--- src/rtl/fifo_axis_reader_if.sv ---
// fifo_axis_reader_if
// Bundles the FIFO read port and the AXI4-Stream port seen by fifo_axis_reader.
//   fifo_rd_en     : FIFO read strobe (reader -> FIFO)
//   fifo_empty     : FIFO empty flag (FIFO -> reader)
//   fifo_dout      : FIFO read data, valid the cycle after an accepted read
//   m_axis_tdata   : stream data (reader -> sink)
//   m_axis_tvalid  : stream valid (reader -> sink)
//   m_axis_tready  : stream ready (sink -> reader)
//   m_axis_tlast   : end-of-burst marker, present only when
//                    FIFO_AXIS_READER_TLAST_EN is defined
// master modport = the reader's view, slave modport = the environment's view.
interface fifo_axis_reader_if #(
  parameter int B = 160
);
  logic         fifo_rd_en;
  logic         fifo_empty;
  logic [B-1:0] fifo_dout;
  logic [B-1:0] m_axis_tdata;
  logic         m_axis_tvalid;
  logic         m_axis_tready;
`ifdef FIFO_AXIS_READER_TLAST_EN
  logic         m_axis_tlast;

  modport master (
    output fifo_rd_en,
    input  fifo_empty,
    input  fifo_dout,
    output m_axis_tdata,
    output m_axis_tvalid,
    input  m_axis_tready,
    output m_axis_tlast
  );

  modport slave (
    input  fifo_rd_en,
    output fifo_empty,
    output fifo_dout,
    input  m_axis_tdata,
    input  m_axis_tvalid,
    output m_axis_tready,
    input  m_axis_tlast
  );
`else
  modport master (
    output fifo_rd_en,
    input  fifo_empty,
    input  fifo_dout,
    output m_axis_tdata,
    output m_axis_tvalid,
    input  m_axis_tready
  );

  modport slave (
    input  fifo_rd_en,
    output fifo_empty,
    output fifo_dout,
    input  m_axis_tdata,
    input  m_axis_tvalid,
    output m_axis_tready
  );
`endif
endinterface

--- src/rtl/fifo_axis_reader.sv ---
// fifo_axis_reader
// Drains a 1-cycle-latency FIFO (rd_en/dout/empty) and presents the words as
// an AXI4-Stream master. A 2-entry head/tail buffer absorbs the read latency
// so a continuously ready sink gets one word per clock, and no word is lost
// or duplicated under any backpressure pattern.
//
// Ports:
//   clk       : clock, rising edge
//   rst       : synchronous reset, active high
//   en        : allow new FIFO reads; buffered / in-flight words still drain
//   burst_len : beats per burst (only with FIFO_AXIS_READER_TLAST_EN)
//   bus       : fifo_axis_reader_if.master (FIFO read port + AXIS master)
//   beat_cnt  : wrapping count of accepted beats (tvalid & tready)
//   idle      : buffer empty, no read in flight and en low
//
// Optional feature macro: FIFO_AXIS_READER_TLAST_EN adds burst_len and
// m_axis_tlast. Without it neither port nor any tlast logic exists.
module fifo_axis_reader #(
  parameter int B     = 160,
  parameter int CNT_W = 32
) (
  input  logic                 clk,
  input  logic                 rst,
  input  logic                 en,
`ifdef FIFO_AXIS_READER_TLAST_EN
  input  logic [15:0]          burst_len,
`endif
  fifo_axis_reader_if.master   bus,
  output logic [CNT_W-1:0]     beat_cnt,
  output logic                 idle
);

  // ---------------------------------------------------------------------------
  // State
  // ---------------------------------------------------------------------------
  logic [1:0]       occ_reg, occ_next;
  logic             inflight_reg, inflight_next;
  logic             tvalid_reg, tvalid_next;
  logic [B-1:0]     head_reg, head_next;
  logic [B-1:0]     tail_reg, tail_next;
  logic [CNT_W-1:0] beat_cnt_reg, beat_cnt_next;

  logic             pop;
  logic             rd_en;
  logic [2:0]       pending;
  logic [1:0]       occ_after_pop;

  // ---------------------------------------------------------------------------
  // Read issue
  // ---------------------------------------------------------------------------
  // pending = words that will occupy the buffer after this edge if no new
  // read is issued. A read is only issued when it is guaranteed a slot, which
  // bounds the buffer to 2 entries and makes a stall stop reads after 2 words.
  // tvalid_reg always equals (occ_reg != 0), so pop implies occ_reg >= 1 and
  // the subtraction cannot underflow.
  always_comb begin
    pop     = tvalid_reg & bus.m_axis_tready;
    pending = {1'b0, occ_reg} + {2'b00, inflight_reg} - {2'b00, pop};
    rd_en   = en & ~bus.fifo_empty & (pending < 3'd2);
  end

  // ---------------------------------------------------------------------------
  // Buffer next state
  // ---------------------------------------------------------------------------
  always_comb begin
    head_next     = head_reg;
    tail_next     = tail_reg;
    occ_after_pop = occ_reg - {1'b0, pop};

    // Popping a full buffer promotes the tail word so head stays the oldest.
    if (pop && (occ_reg == 2'd2)) begin
      head_next = tail_reg;
    end

    // The word read last cycle lands in the first free slot after the pop.
    if (inflight_reg) begin
      if (occ_after_pop == 2'd0) begin
        head_next = bus.fifo_dout;
      end else begin
        tail_next = bus.fifo_dout;
      end
    end

    occ_next      = occ_after_pop + {1'b0, inflight_reg};
    tvalid_next   = (occ_next != 2'd0);
    inflight_next = rd_en;
    beat_cnt_next = beat_cnt_reg + CNT_W'(pop);
  end

  // ---------------------------------------------------------------------------
  // State register
  // ---------------------------------------------------------------------------
  // Reset drops everything, including the word whose read was issued in the
  // previous cycle (inflight is cleared, so it is never captured).
  always_ff @(posedge clk) begin
    if (rst) begin
      occ_reg      <= 2'd0;
      inflight_reg <= 1'b0;
      tvalid_reg   <= 1'b0;
      head_reg     <= '0;
      tail_reg     <= '0;
      beat_cnt_reg <= '0;
    end else begin
      occ_reg      <= occ_next;
      inflight_reg <= inflight_next;
      tvalid_reg   <= tvalid_next;
      head_reg     <= head_next;
      tail_reg     <= tail_next;
      beat_cnt_reg <= beat_cnt_next;
    end
  end

  // ---------------------------------------------------------------------------
  // Optional end-of-burst marker
  // ---------------------------------------------------------------------------
`ifdef FIFO_AXIS_READER_TLAST_EN
  logic [15:0] bcnt_reg, bcnt_next;
  logic [15:0] len_reg, len_next;
  logic [15:0] len_eff;
  logic        head_last;

  // At the first beat of a burst the live burst_len applies; it is latched on
  // that beat's pop and used for the rest of the burst. burst_len is expected
  // to be quasi-static between bursts, which keeps tlast stable under stall.
  always_comb begin
    len_eff   = (bcnt_reg == 16'd0) ? burst_len : len_reg;
    head_last = (len_eff <= 16'd1) ||
                (({1'b0, bcnt_reg} + 17'd1) >= {1'b0, len_eff});
    bcnt_next = bcnt_reg;
    len_next  = len_reg;
    if (pop) begin
      if (bcnt_reg == 16'd0) begin
        len_next = burst_len;
      end
      bcnt_next = head_last ? 16'd0 : (bcnt_reg + 16'd1);
    end
  end

  always_ff @(posedge clk) begin
    if (rst) begin
      bcnt_reg <= 16'd0;
      len_reg  <= 16'd0;
    end else begin
      bcnt_reg <= bcnt_next;
      len_reg  <= len_next;
    end
  end

  assign bus.m_axis_tlast = tvalid_reg & head_last;
`endif

  // ---------------------------------------------------------------------------
  // Outputs
  // ---------------------------------------------------------------------------
  assign bus.fifo_rd_en    = rd_en;
  assign bus.m_axis_tdata  = head_reg;
  assign bus.m_axis_tvalid = tvalid_reg;
  assign beat_cnt          = beat_cnt_reg;
  assign idle              = (occ_reg == 2'd0) & ~inflight_reg & ~en;

endmodule

--- src/flat_wrapper.sv ---
// flat-port wrapper written by rule: the top's interface ports become plain ports
module fifo_axis_reader_flat 
#(
  parameter int B     = 160,
  parameter int CNT_W = 32
)
  (clk, rst, en, beat_cnt, idle, bus_fifo_rd_en, bus_fifo_empty, bus_fifo_dout, bus_m_axis_tdata, bus_m_axis_tvalid, bus_m_axis_tready);
  fifo_axis_reader_if #(.B(B)) bus_i ();
  input  logic clk;
  input  logic rst;
  input  logic en;
  output logic [CNT_W-1:0] beat_cnt;
  output logic idle;
  output wire logic [$bits(bus_i.fifo_rd_en)-1:0] bus_fifo_rd_en;
  input wire logic [$bits(bus_i.fifo_empty)-1:0] bus_fifo_empty;
  input wire logic [$bits(bus_i.fifo_dout)-1:0] bus_fifo_dout;
  output wire logic [$bits(bus_i.m_axis_tdata)-1:0] bus_m_axis_tdata;
  output wire logic [$bits(bus_i.m_axis_tvalid)-1:0] bus_m_axis_tvalid;
  input wire logic [$bits(bus_i.m_axis_tready)-1:0] bus_m_axis_tready;
  assign bus_fifo_rd_en = bus_i.fifo_rd_en;
  assign bus_i.fifo_empty = bus_fifo_empty;
  assign bus_i.fifo_dout = bus_fifo_dout;
  assign bus_m_axis_tdata = bus_i.m_axis_tdata;
  assign bus_m_axis_tvalid = bus_i.m_axis_tvalid;
  assign bus_i.m_axis_tready = bus_m_axis_tready;
  fifo_axis_reader #(.B(B), .CNT_W(CNT_W)) u_core (.clk(clk), .rst(rst), .en(en), .bus(bus_i), .beat_cnt(beat_cnt), .idle(idle));
endmodule
--- config.mk ---
export PLATFORM = asap7
export DESIGN_NAME = fifo_axis_reader_flat
export DESIGN_NICKNAME = d
export VERILOG_FILES = /design/src/rtl/fifo_axis_reader_if.sv /design/src/rtl/fifo_axis_reader.sv /design/src/flat_wrapper.sv
export SDC_FILE = /design/constraint.sdc
export NUM_CORES = 1
export LEC_CHECK = 0
export ABC_CLOCK_PERIOD_IN_PS = 591
export BUFFER_PORTS_ARGS = -buffer_cell BUFx2_ASAP7_75t_R
export CAP_MARGIN = 30
export CORE_ASPECT_RATIO = 0.6
export CORE_MARGIN = 1
export CORE_UTILIZATION = 57
export CORNER = BC
export CTS_CLUSTER_DIAMETER = 30
export DETAILED_ROUTE_END_ITERATION = 7
export GPL_TIMING_DRIVEN = 0
export HOLD_SLACK_MARGIN = 15.0
export PLACE_DENSITY = 0.82
export SLEW_MARGIN = 20
export SYNTH_ARGS = -nofsm -noshare
export SYNTH_HDL_FRONTEND = slang
export SYNTH_SLANG_ARGS = --single-unit
--- constraint.sdc ---
# times in ps, capacitances in fF
create_clock -name clk -period 591 [get_ports clk]
set_clock_uncertainty 5 [all_clocks]
set_input_delay 59.1 -clock clk [delete_from_list [all_inputs] [get_ports clk]]
set_output_delay 59.1 -clock clk [all_outputs]
set_load 1 [all_outputs]
==> results of run 1 <==
[layer usage]
metal	up-vias	track usage (%)
M7	-	0.100
M6	2	0
M5	4	3.97
M4	366	3.35
M3	1771	27.7
M2	10822	35.4
M1	7675	-
[power by group]
| part | switching, W | internal [W] | leakage [nW] |
|---|---|---|---|
| clock network | 0.000316 | 0.000329 | 7.01 |
| registers | 0.0000327 | 0.00104 | 58.6 |
| logic | 0.000352 | 0.000257 | 129 |
[cell usage in the layout (no fill, tap or decap), types with 13 or more instances in the layout]
cell type	count
OR3x1	330
AOI21x1	161
OA211x2	161
BUFx16f	16
OR5x1	13
AOI22x1	160
BUFx2	824
DFFHQNx1	356
AND3x1	20
INVx1	367
AND2x2	13
OR4x1	21
[path summary, 6_finish.rpt]
| check | start | end | slack [ps] | depth (start not counted) |
|---|---|---|---|---|
| worst min register to register | u_core.tail_reg[4] | u_core.bus.m_axis_tdata[4] | 37 | 3 |
| worst max register to register | u_core.occ_reg[0] | u_core.bus.m_axis_tdata[45] | 344 | 9 |
| worst max-delay path | u_core.inflight_reg | idle | 303 | 4 |
| worst min-delay path | bus_fifo_dout[67] | u_core.bus.m_axis_tdata[67] | 16 | 4 |
[metrics by stage]
step	instances	instance area (µm²)
final	2684	298
after global routing	2684	298
after CTS	2668	297
after detailed placement	2354	269
after global placement	2354	269
after floorplan	1851	239
[cell families after synthesis]
group	synth area share (%)
compound gates	27.3
xor+xnor	0.739
buf+inv	12.2
flops	43.5
simple gates	16.3
[area by class of cell]
cell class                 instances  area share (%)
buffer                           173            4.34
clock buffer                      28            2.34
clock inverter                     3          0.0929
inverter                         369            5.43
multi-input combinational        953            35.5
sequential                       356            34.8
tap                              146            1.43
timing repair buffer             656            16.0
[tightest hold or removal path: stages]
cell and delay, ps:
BUFx2 10, BUFx2 15, AOI22x1 10, AOI21x1 8
[cell usage after synthesis (2+ instances only)]
master	number
NOR3x1	3
OR2x2	5
XNOR2x2	11
OR5x1	13
AND3x2	2
NOR2x1	8
OR3x1	330
AOI21x1	161
BUFx3	5
OA21x2	5
AND2x2	13
BUFx6f	3
BUFx2	164
AND4x1	2
AND3x1	20
OA211x2	161
AOI22x1	160
AO21x1	11
DFFHQNx1	356
INVx1	367
OAI21x1	6
AO31x2	9
AND5x1	4
OR4x1	21
OR3x4	3
[repair_timing]
| action | CTS | global route |
|---|---|---|
| endpoints found under the hold margin | 162 | 16 |
| hold buffers | 283 | 16 |
| setup endpoints to repair | 0 | 0 |
==> insert_results.sql, run 1 <==
INSERT INTO impl_metrics (metric_group, metric, value, unit) VALUES
('sta', 'final_layout_setup_total_negative_slack', '0', 'ps'),
('sta', 'slew_violations', '0', ''),
('clock_tree', 'post_cts.repair.setup_buffers', '0', ''),
('route', 'drc_errors', '0', ''),
('clock_tree', 'insertion_delay', '68', 'ps'),
('placement', 'hpwlAfterDp', '4500', 'µm'),
('critical_path', 'worst_path_dominant_cell_family', 'buffers and inverters', ''),
('pwr', 'power_density_relative_to_cell_area', '7800', 'nW/µm²'),
('floorplanning', 'design.die.area', '507', 'µm²'),
('run_status', 'run_status', 'finished, final reports clean', ''),
('global_route', 'grt_overflow', '0', ''),
('placement', 'gp_congestion', '0.597', ''),
('sta', 'finalSetupViolCount', '0', ''),
('sta', 'slew_headroom', '78.1', '%'),
('sta', 'final.min_clock_period', '288', 'ps'),
('route', 'vias_per_cell', '7.69', ''),
('logic_synthesis', 'yosysTopAreaCell', 'DFFHQNx1', ''),
('pwr', 'irDropWorstVdd', '4700', 'µV'),
('route', 'initial_detailed_routing_violation_count', '531', ''),
('route', 'maxUsedRoutingLayer', 'M7', ''),
('cells_and_area', 'syn2layout_area_growth', '24.8', '%'),
('clock_tree', 'total_number_of_clock_tree_sinks', '356', ''),
('floorplanning', 'rows', '58', ''),
('sta', 'worst_slack', '303', 'ps'),
('floorplanning', 'die-width', '28.4', 'µm'),
('route', 'dr_total_vias', '20640', ''),
('sta', 'whs', '16.0', 'ps'),
('logic_synthesis', 'ys_async_sr_fraction', '0', '%'),
('clock_tree', 'ctsHtreeMaxLevel', '1', ''),
('placement', 'preCtsSetupSlack', '339', 'ps'),
('clock_tree', 'cts_tree', 'done', ''),
('route', 'routed_wl', '6310', 'µm'),
('cells_and_area', 'seqCellArea', '104', 'µm²'),
('sta', 'rsz_0062_raised_after_global_routing', 'no', ''),
('sta', 'fmax', '3470', 'MHz'),
('cells_and_area', 'antennaDiodeCount', '0', ''),
('clock_tree', 'cts-root-buf', 'BUFx8', ''),
('clock_tree', 'cts_max_path_buffers', '3', ''),
('pwr', 'total_power', '0.00232', 'W'),
('sta', 'period_share', '48.8', '%'),
('logic_synthesis', 'ys_dominant_reg_cell', 'DFFHQNx1', ''),
('cells_and_area', 'fill_cells', '1873', ''),
('critical_path', 'crit_path_max_fanout', '10', ''),
('global_route', 'first_pass_grt_wire_length', '9580', 'µm'),
('logic_synthesis', 'postSynthAreaPerCell', '0.129', 'µm²'),
('critical_path', 'worstSetupPathType', 'flop to output pin', ''),
('cells_and_area', 'final_layout_size_suffix_gt1_share', '42.4', '%'),
('pwr', 'power.leakage', '195', 'nW'),
('global_route', 'grt_util_all_layers', '14.4', '%'),
('logic_synthesis', 'synth_net_count', '2016', ''),
('clock_tree', 'cts_resized', '0', ''),
('logic_synthesis', 'synth_sequential_area_ratio', '43.5', '%'),
('cells_and_area', 'layout.nets', '2692', ''),
('logic_synthesis', 'post-synth-top-area-fraction', '43.5', '%'),
('logic_synthesis', 'ys_ff_latch', '356', ''),
('sta', 'count_of_endpoints_failing_hold_in_the_final_timing_report', '0', ''),
('floorplanning', 'core-area', '413', 'µm²'),
('logic_synthesis', 'netlist_area', '239', 'µm²'),
('critical_path', 'worst_setup_path_start_kind', 'flop', ''),
('route', 'number_of_optimization_iterations_in_the_first_detailed_route_pass', '5', ''),
('hold_path', 'hp-class', 'input pin to flop', ''),
('job', 'maxCapViolations', '0', ''),
('critical_path', 'critical_path.max_stage_delay', '52', 'ps'),
('logic_synthesis', 'synthesis.instances', '1851', ''),
('clock_tree', 'clk_transition_reported_paths', '20', 'ps'),
('global_route', 'grt_max_degree', '27', ''),
('critical_path', 'arrival', '224', 'ps'),
('critical_path', 'slowest_stage_cell_cp', 'DFFHQNx1', ''),
('route', 'routedWlPerCell', '2.35', 'µm'),
('placement', 'buffer_ports.inserted', '357', ''),
('route', 'detail_route_m3_wl', '2920', 'µm');
(Power assumes the default switching activity.)
==> run 2: changes to the inputs <==
- ABC_AREA: unset -> 1
- ABC_CLOCK_PERIOD_IN_PS: 591 -> 250
- CORE_UTILIZATION: 57 -> 51
- PLACE_DENSITY: 0.82 -> 0.77
- clock period: 591 -> 250 ps (I/O delays scaled with it)
==> insert_results.sql, run 2 <==
INSERT INTO impl_metrics (metric_group, metric, value, unit) VALUES
('run_status', 'run_status', 'finished, final reports clean', ''),
('hold_path', 'hp-class', 'input pin to flop', ''),
('logic_synthesis', 'yosysTopAreaCell', 'DFFHQNx1', ''),
('cells_and_area', 'non_filler_instance_count_after_layout', '3400', ''),
('cells_and_area', 'final_common_cell', 'BUFx2', ''),
('route', 'initial_detailed_routing_violation_count', '243', ''),
('route', 'dr_total_vias', '22583', ''),
('clock_tree', 'total_number_of_clock_tree_sinks', '356', ''),
('floorplanning', 'die-width', '30.5', 'µm'),
('sta', 'period_share', '97.2', '%'),
('route', 'routedWlPerCell', '2.08', 'µm'),
('floorplanning', 'rows', '62', ''),
('logic_synthesis', 'ys_async_sr_fraction', '0', '%'),
('sta', 'fmax', '4110', 'MHz'),
('critical_path', 'crit_path_end_kind', 'flop', ''),
('pwr', 'total_power', '0.00592', 'W'),
('critical_path', 'worst_r2r_endpoint', 'u_core.bus.m_axis_tdata[124]', ''),
('placement', 'hpwlAfterDp', '4280', 'µm'),
('logic_synthesis', 'cell_types_occupying_the_most_area_after_synthesis', 'DFFHQNx1 (42%), AOI21x1 (23%), NOR2x1 (8.3%)', ''),
('pwr', 'power_switching', '0.00182', 'W'),
('cells_and_area', 'final_layout_size_suffix_gt1_share', '47.3', '%'),
('sta', 'slew_violations', '0', ''),
('clock_tree', 'cts-root-buf', 'BUFx8', ''),
('logic_synthesis', 'post_synth_top_cells', 'AOI21x1 (496), DFFHQNx1 (356), NOR2x1 (234)', ''),
('logic_synthesis', 'synth_sequential_area_ratio', '41.9', '%'),
('pwr', 'pwr-share-seq', '44.6', '%'),
('pwr', 'power_density_relative_to_cell_area', '16500', 'nW/µm²'),
('clock_tree', 'clk_transition_reported_paths', '24', 'ps'),
('sta', 'finalSetupViolCount', '0', ''),
('floorplanning', 'core-area', '475', 'µm²'),
('logic_synthesis', 'library_cells_used_by_synthesis', '23', ''),
('cells_and_area', 'layout.cell_area.non_filler', '358', 'µm²'),
('global_route', 'grt_util_all_layers', '12.4', '%'),
('clock_tree', 'cts_max_path_buffers', '3', ''),
('pwr', 'irDropWorstVdd', '8980', 'µV'),
('placement', 'placement.cell_area', '278', 'µm²'),
('critical_path', 'regToRegStartpoint', 'u_core.bus.m_axis_tvalid', ''),
('pwr', 'switching_share', '30.8', '%'),
('pwr', 'share_clk_of_total_power', '27.4', '%'),
('cells_and_area', 'antennaDiodeCount', '0', ''),
('critical_path', 'critPathCapture', 'u_core.bus.m_axis_tdata[124]', ''),
('global_route', 'grt_max_degree', '29', ''),
('logic_synthesis', 'postSynthAreaPerCell', '0.132', 'µm²'),
('clock_tree', 'ctsHtreeMaxLevel', '1', ''),
('route', 'postRouteAntennaNets', '0', ''),
('sta', 'worst_slack', '6.92', 'ps'),
('critical_path', 'reg2reg_depth', '9', ''),
('route', 'vias_per_cell', '6.64', ''),
('logic_synthesis', 'ys.warnings.count', '1', ''),
('pwr', 'p_int', '0.00410', 'W'),
('clock_tree', 'insertion_delay', '69', 'ps'),
('route', 'routed_wl', '7080', 'µm'),
('critical_path', 'arrival', '292', 'ps'),
('pwr', 'share_comb_of_total_power', '28.0', '%'),
('sta', 'slew_headroom', '78.1', '%'),
('sta', 'tightest_pin_transition', '70.2', 'ps'),
('pwr', 'power.leakage', '216', 'nW'),
('logic_synthesis', 'ys_dominant_reg_cell', 'DFFHQNx1', ''),
('route', 'number_of_optimization_iterations_in_the_first_detailed_route_pass', '4', ''),
('logic_synthesis', 'netlist_area', '248', 'µm²'),
('placement', 'buffer_ports.inserted', '358', ''),
('logic_synthesis', 'yosysMostFrequentCell', 'AOI21x1', ''),
('cells_and_area', 'syn2layout_area_growth', '44.6', '%'),
('global_route', 'first_pass_grt_wire_length', '9440', 'µm'),
('cells_and_area', 'layout.cells.most_common_list', 'BUFx2 (1435), AOI21x1 (496), DFFHQNx1 (356)', ''),
('critical_path', 'worstSetupPathType', 'flop to flop', ''),
('floorplanning', 'initial_utilization', '52.1', '%'),
('clock_tree', 'cts_tree', 'done', ''),
('critical_path', 'first_element_of_the_critical_path', 'u_core.bus.m_axis_tvalid', ''),
('cells_and_area', 'fill_cells', '1994', ''),
('floorplanning', 'ioPinCount', '360', ''),
('cells_and_area', 'layout.nets', '3397', ''),
('global_route', 'grt_overflow', '0', ''),
('logic_synthesis', 'synth_net_count', '2038', ''),
('sta', 'rsz_0062_raised_after_global_routing', 'yes', ''),
('logic_synthesis', 'post-synth-top-area-fraction', '41.9', '%'),
('placement', 'post-place-cells', '2387', ''),
('critical_path', 'setup.reg_to_reg.worst_slack', '7', 'ps'),
('critical_path', 'crit_path_max_fanout', '10', ''),
('sta', 'final_layout_setup_total_negative_slack', '0', 'ps'),
('job', 'maxCapViolations', '0', ''),
('critical_path', 'worst-endpoint-required', '299', 'ps'),
('sta', 'final.min_clock_period', '243', 'ps'),
('logic_synthesis', 'ys_ff_latch', '356', ''),
('placement', 'preCtsSetupSlack', '3.82', 'ps'),
('global_route', 'grt_pass1_vias', '18814', ''),
('floorplanning', 'design.die.area', '581', 'µm²'),
('logic_synthesis', 'synthesis.instances', '1873', ''),
('placement', 'gp_congestion', '0.554', ''),
('floorplanning', 'floorplan.die.height', '19.1', 'µm'),
('route', 'drc_errors', '0', ''),
('critical_path', 'worst_setup_path_start_kind', 'flop', ''),
('sta', 'count_of_endpoints_failing_hold_in_the_final_timing_report', '0', ''),
('clock_tree', 'tritoncts.num_buffers', '18', '');
==> run 2: cell count changes after synthesis, moves of 55 or more <==
cell | before | now
AOI21x1 | 161 | 496
OR3x1 | 330 | 1
NOR2x1 | 8 | 234
NAND2x1 | 1 | 203
OAI21x1 | 6 | 169
OA211x2 | 161 | 0
AOI22x1 | 160 | 0
INVx1 | 367 | 216
BUFx2 | 164 | 109
==> run 2: metrics by stage <==
stage / utilization (%) / hold WS, ps
after detailed placement: 58.5 / 32.5
after floorplan: - / 22.6
after CTS: 67.7 / -33.8
after global routing: 75.3 / 14.9
final: 75.3 / 13.6
after global placement: 58.5 / 32.2
==> run 2: critical path: stages (launching register included) <==
cell,delay (ps)
DFFHQNx1,45
INVx3,12
AO21x2,23
NAND2x2,13
NOR2x1,10
AOI21x1,27
BUFx3,32
BUFx3,29
NAND2x1,13
AOI21x1,12
==> run 2: cells by family after synthesis <==
group,Yosys count,synth area share (%)
and+or+nand+nor,480,17.7
DFF,356,41.9
buffers and inverters,343,7.67
xor gates and xnor gates,11,0.712
AOI/OAI and AO/OA,683,32.1
==> run 2: how the worst min path moves through the flow <==
stage	start	endpoint	depth (start not counted)
global route	bus_fifo_dout[137]	u_core.tail_reg[137]	7
CTS	bus_fifo_dout[53]	u_core.tail_reg[53]	3
detailed placement	u_core.tail_reg[86]	u_core.tail_reg[86]	1
global placement	u_core.tail_reg[11]	u_core.tail_reg[11]	1
floorplan	bus_fifo_dout[139]	u_core.tail_reg[139]	2
finish	bus_fifo_dout[128]	u_core.bus.m_axis_tdata[128]	7
==> run 2: cell type report <==
cell class	count	area (µm²)	area share (%)
Buffer	126	9.65	2.69
Clock buffer	28	7.38	2.06
Clock inverter	4	0.627	0.175
Inverter	217	9.52	2.66
Multi-Input combinational cell	1174	125	34.9
Sequential cell	356	104	29.0
Tap cell	156	4.55	1.27
Timing Repair Buffer	1339	97.7	27.3
==> run 2: what timing repair did <==
item	CTS	global route
pin swaps	1	1
resized for setup	1	13
setup buffers	2	1
hold endpoints to repair	351	220
hold buffers	486	492
setup endpoints to repair	1	159
==> run 2: per-layer routing <==
metal  GRT usage [%]  share of wire (%)  wire [µm]
M3              25.9                 53       3720
M6                 0                  0          0
M2              27.8                 35       2450
M4              2.79                7.7        543
M7                 0              0.099          7
M5              3.80                5.0        354
==> run 2: power groups by stage <==
stage,clock network (W),logic [W],registers (W)
5_1_grt,0.00167,0.00172,0.00265
3_3_place_gp,0,0.00119,0.00271
2_1_floorplan,0,0.000895,0.00270
6_report,0.00162,0.00166,0.00264
3_5_place_dp,0,0.00120,0.00272
4_1_cts,0.00162,0.00141,0.00264
==> run 3: changes to the inputs <==
- CORE_ASPECT_RATIO: 0.6 -> unset
- CORE_UTILIZATION: 51 -> 52
- CTS_BUF_LIST: unset -> BUFx4_ASAP7_75t_R
- MAX_ROUTING_LAYER: unset -> M5
- PLACE_DENSITY: 0.77 -> 0.78
==> insert_results.sql, run 3 (synthesized netlist as in run 2, its figures left out) <==
INSERT INTO impl_metrics (metric_group, metric, value, unit) VALUES
('run_status', 'run_status', 'finished, final reports clean', ''),
('critical_path', 'worst-endpoint-required', '220', 'ps'),
('sta', 'slew_headroom', '80.1', '%'),
('pwr', 'share_clk_of_total_power', '28.4', '%'),
('sta', 'final_layout_setup_total_negative_slack', '0', 'ps'),
('critical_path', 'slowest_stage_cell_cp', 'DFFHQNx1', ''),
('clock_tree', 'cts_max_path_buffers', '3', ''),
('route', 'drc_errors', '0', ''),
('clock_tree', 'cts-root-buf', 'BUFx4', ''),
('route', 'drt-m2-wl', '2550', 'µm'),
('route', 'initial_detailed_routing_violation_count', '322', ''),
('critical_path', 'regToRegStartpoint', 'u_core.bus.m_axis_tvalid', ''),
('global_route', 'grt_util_all_layers', '17.0', '%'),
('floorplanning', 'ioPinCount', '360', ''),
('cells_and_area', 'syn2layout_area_growth', '47.5', '%'),
('cells_and_area', 'seqCellArea', '104', 'µm²'),
('sta', 'worst_slack', '2.87', 'ps'),
('sta', 'finalSetupViolCount', '0', ''),
('critical_path', 'crit_path_end_kind', 'output pin', ''),
('placement', 'hpwlAfterDp', '4210', 'µm'),
('pwr', 'p_int', '0.00414', 'W'),
('clock_tree', 'tritoncts.num_buffers', '60', ''),
('route', 'number_of_optimization_iterations_in_the_first_detailed_route_pass', '4', ''),
('clock_tree', 'clk_transition_reported_paths', '14', 'ps'),
('cells_and_area', 'final_layout_size_suffix_gt1_share', '49.6', '%'),
('route', 'postRouteAntennaNets', '0', ''),
('placement', 'buffer_ports.inserted', '358', ''),
('pwr', 'share_comb_of_total_power', '27.7', '%'),
('pwr', 'switching_share', '31.4', '%'),
('sta', 'slew_violations', '0', ''),
('clock_tree', 'ctsHtreeMaxLevel', '2', ''),
('placement', 'preCtsSetupSlack', '0.0112', 'ps'),
('global_route', 'grt_overflow', '0', ''),
('floorplanning', 'floorplan.die.height', '23.8', 'µm'),
('critical_path', 'arrival', '217', 'ps'),
('sta', 'period_share', '98.9', '%'),
('critical_path', 'reg2reg_depth', '10', ''),
('clock_tree', 'cts_tree', 'done', ''),
('floorplanning', 'core-area', '470', 'µm²'),
('pwr', 'irDropWorstVdd', '11900', 'µV'),
('hold_path', 'hp-class', 'input pin to flop', ''),
('global_route', 'grt_pass1_vias', '19233', ''),
('global_route', 'grt_max_degree', '16', ''),
('pwr', 'power_switching', '0.00189', 'W'),
('sta', 'fmax', '4050', 'MHz'),
('global_route', 'first_pass_grt_wire_length', '9640', 'µm'),
('clock_tree', 'total_number_of_clock_tree_sinks', '356', ''),
('critical_path', 'first_element_of_the_critical_path', 'u_core.bus.m_axis_tvalid', ''),
('route', 'm4_wirelength', '830', 'µm'),
('sta', 'count_of_endpoints_failing_hold_in_the_final_timing_report', '0', ''),
('critical_path', 'timing.critical_path.cells', 'INVx3 -> NAND3x2 -> NOR2x1 -> AO21x1 -> NOR2x1 -> BUFx3', ''),
('cells_and_area', 'area_occupied_by_multi_input_gates', '125', 'µm²'),
('sta', 'tightest_pin_transition', '63.6', 'ps'),
('cells_and_area', 'final_common_cell', 'BUFx2', ''),
('floorplanning', 'design.die.area', '568', 'µm²'),
('cells_and_area', 'layout.cells.most_common_list', 'BUFx2 (1506), AOI21x1 (496), DFFHQNx1 (356)', ''),
('cells_and_area', 'antennaDiodeCount', '0', ''),
('critical_path', 'crit_path_max_fanout', '6', ''),
('floorplanning', 'die-width', '23.8', 'µm'),
('cells_and_area', 'non_filler_instance_count_after_layout', '3546', ''),
('pwr', 'power.leakage', '217', 'nW'),
('route', 'routedWlPerCell', '2.25', 'µm'),
('floorplanning', 'initial_utilization', '52.7', '%'),
('route', 'dr_total_vias', '23636', ''),
('critical_path', 'critical_path.max_stage_delay', '45', 'ps'),
('pwr', 'power_density_relative_to_cell_area', '16500', 'nW/µm²'),
('cells_and_area', 'fill_cells', '1763', ''),
('critical_path', 'worst_setup_path_start_kind', 'flop', ''),
('critical_path', 'worst_r2r_endpoint', 'u_core.bus.m_axis_tdata[107]', ''),
('floorplanning', 'rows', '80', ''),
('route', 'routed_wl', '7970', 'µm'),
('sta', 'rsz_0062_raised_after_global_routing', 'yes', ''),
('route', 'vias_per_cell', '6.67', ''),
('pwr', 'pwr-share-seq', '43.9', '%'),
('critical_path', 'setup.reg_to_reg.worst_slack', '9', 'ps'),
('route', 'detail_route_m3_wl', '4170', 'µm'),
('critical_path', 'worstSetupPathType', 'flop to output pin', ''),
('placement', 'gp_congestion', '0.621', ''),
('critical_path', 'crit_path_frequent_cell', 'NOR2x1', ''),
('sta', 'final.min_clock_period', '247', 'ps'),
('critical_path', 'critPathCapture', 'bus_fifo_rd_en', ''),
('placement', 'post-place-cells', '2391', ''),
('cells_and_area', 'post-route-util', '77.8', '%'),
('clock_tree', 'insertion_delay', '78', 'ps'),
('job', 'maxCapViolations', '0', ''),
('cells_and_area', 'layout.nets', '3508', '');
-- run 3: changes by cell type in the layout (fill, tap and decap cells not counted), sizes merged --
cell,change
BUF,+132
INV,+11
CKINVDC,-1
-- run 3: metal layers --
layer  up-vias  share of wire (%)  GRT usage (%)
M7           -                  0              -
M1        8973                  -              -
M3        1771                 52           26.9
M4         374                 10           4.42
M2       12518                 32           28.2
M6           0                  0              -
M5           0                5.4           4.18
-- run 3: metrics by stage --
step	total power [W]	cell area [µm²]	hold WS (ps)
2_1_floorplan	0.00360	248	22.6
3_3_place_gp	0.00390	279	32.2
3_5_place_dp	0.00392	279	32.5
4_1_cts	0.00574	326	-44.3
5_1_grt	0.00616	366	14.2
6_report	0.00603	366	19.0
-- run 3: area by class of cell --
cell class,instances,share of cell area (%)
Inverter,217,2.61
Timing Repair Buffer,1408,28.1
Clock inverter,14,0.227
Buffer,126,2.61
Clock buffer,91,2.54
Sequential cell,356,28.4
Tap cell,160,1.28
Multi-Input combinational cell,1174,34.2
-- run 3: what timing repair did --
item	4_1_cts	5_1_grt
resized for setup	4	6
setup endpoints to repair	4	93
hold buffers	502	541
setup buffers	3	4
endpoints found under the hold margin	355	265
pin swaps	4	4
-- run 3: worst min path at each step --
stage                         from                          end  slack (ps)  depth (start not counted)
2_1_floorplan   bus_fifo_dout[139]         u_core.tail_reg[139]          23                          2
4_1_cts          bus_fifo_dout[85]          u_core.tail_reg[85]         -44                          3
3_5_place_dp   u_core.tail_reg[35]          u_core.tail_reg[35]          33                          1
5_1_grt          bus_fifo_dout[85]  u_core.bus.m_axis_tdata[85]          14                          8
6_report        bus_fifo_dout[109]         u_core.tail_reg[109]          19                          8
3_3_place_gp   u_core.tail_reg[36]          u_core.tail_reg[36]          32                          1
-- run 3: critical path: cells and delay by family (launching register included) --
family                 cells  cell delay, ps
buffers and inverters      2              25
flip-flops                 1              45
AND/OR/NAND/NOR            3              48
AO/OA/AOI/OAI              1              20
-- run 3: power groups by stage --
stage	combinational [W]	clock [W]	sequential [W]
3_3_place_gp	0.00119	0	0.00271
2_1_floorplan	0.000895	0	0.00270
5_1_grt	0.00172	0.00178	0.00266
3_5_place_dp	0.00120	0	0.00272
6_report	0.00167	0.00171	0.00265
4_1_cts	0.00141	0.00169	0.00264
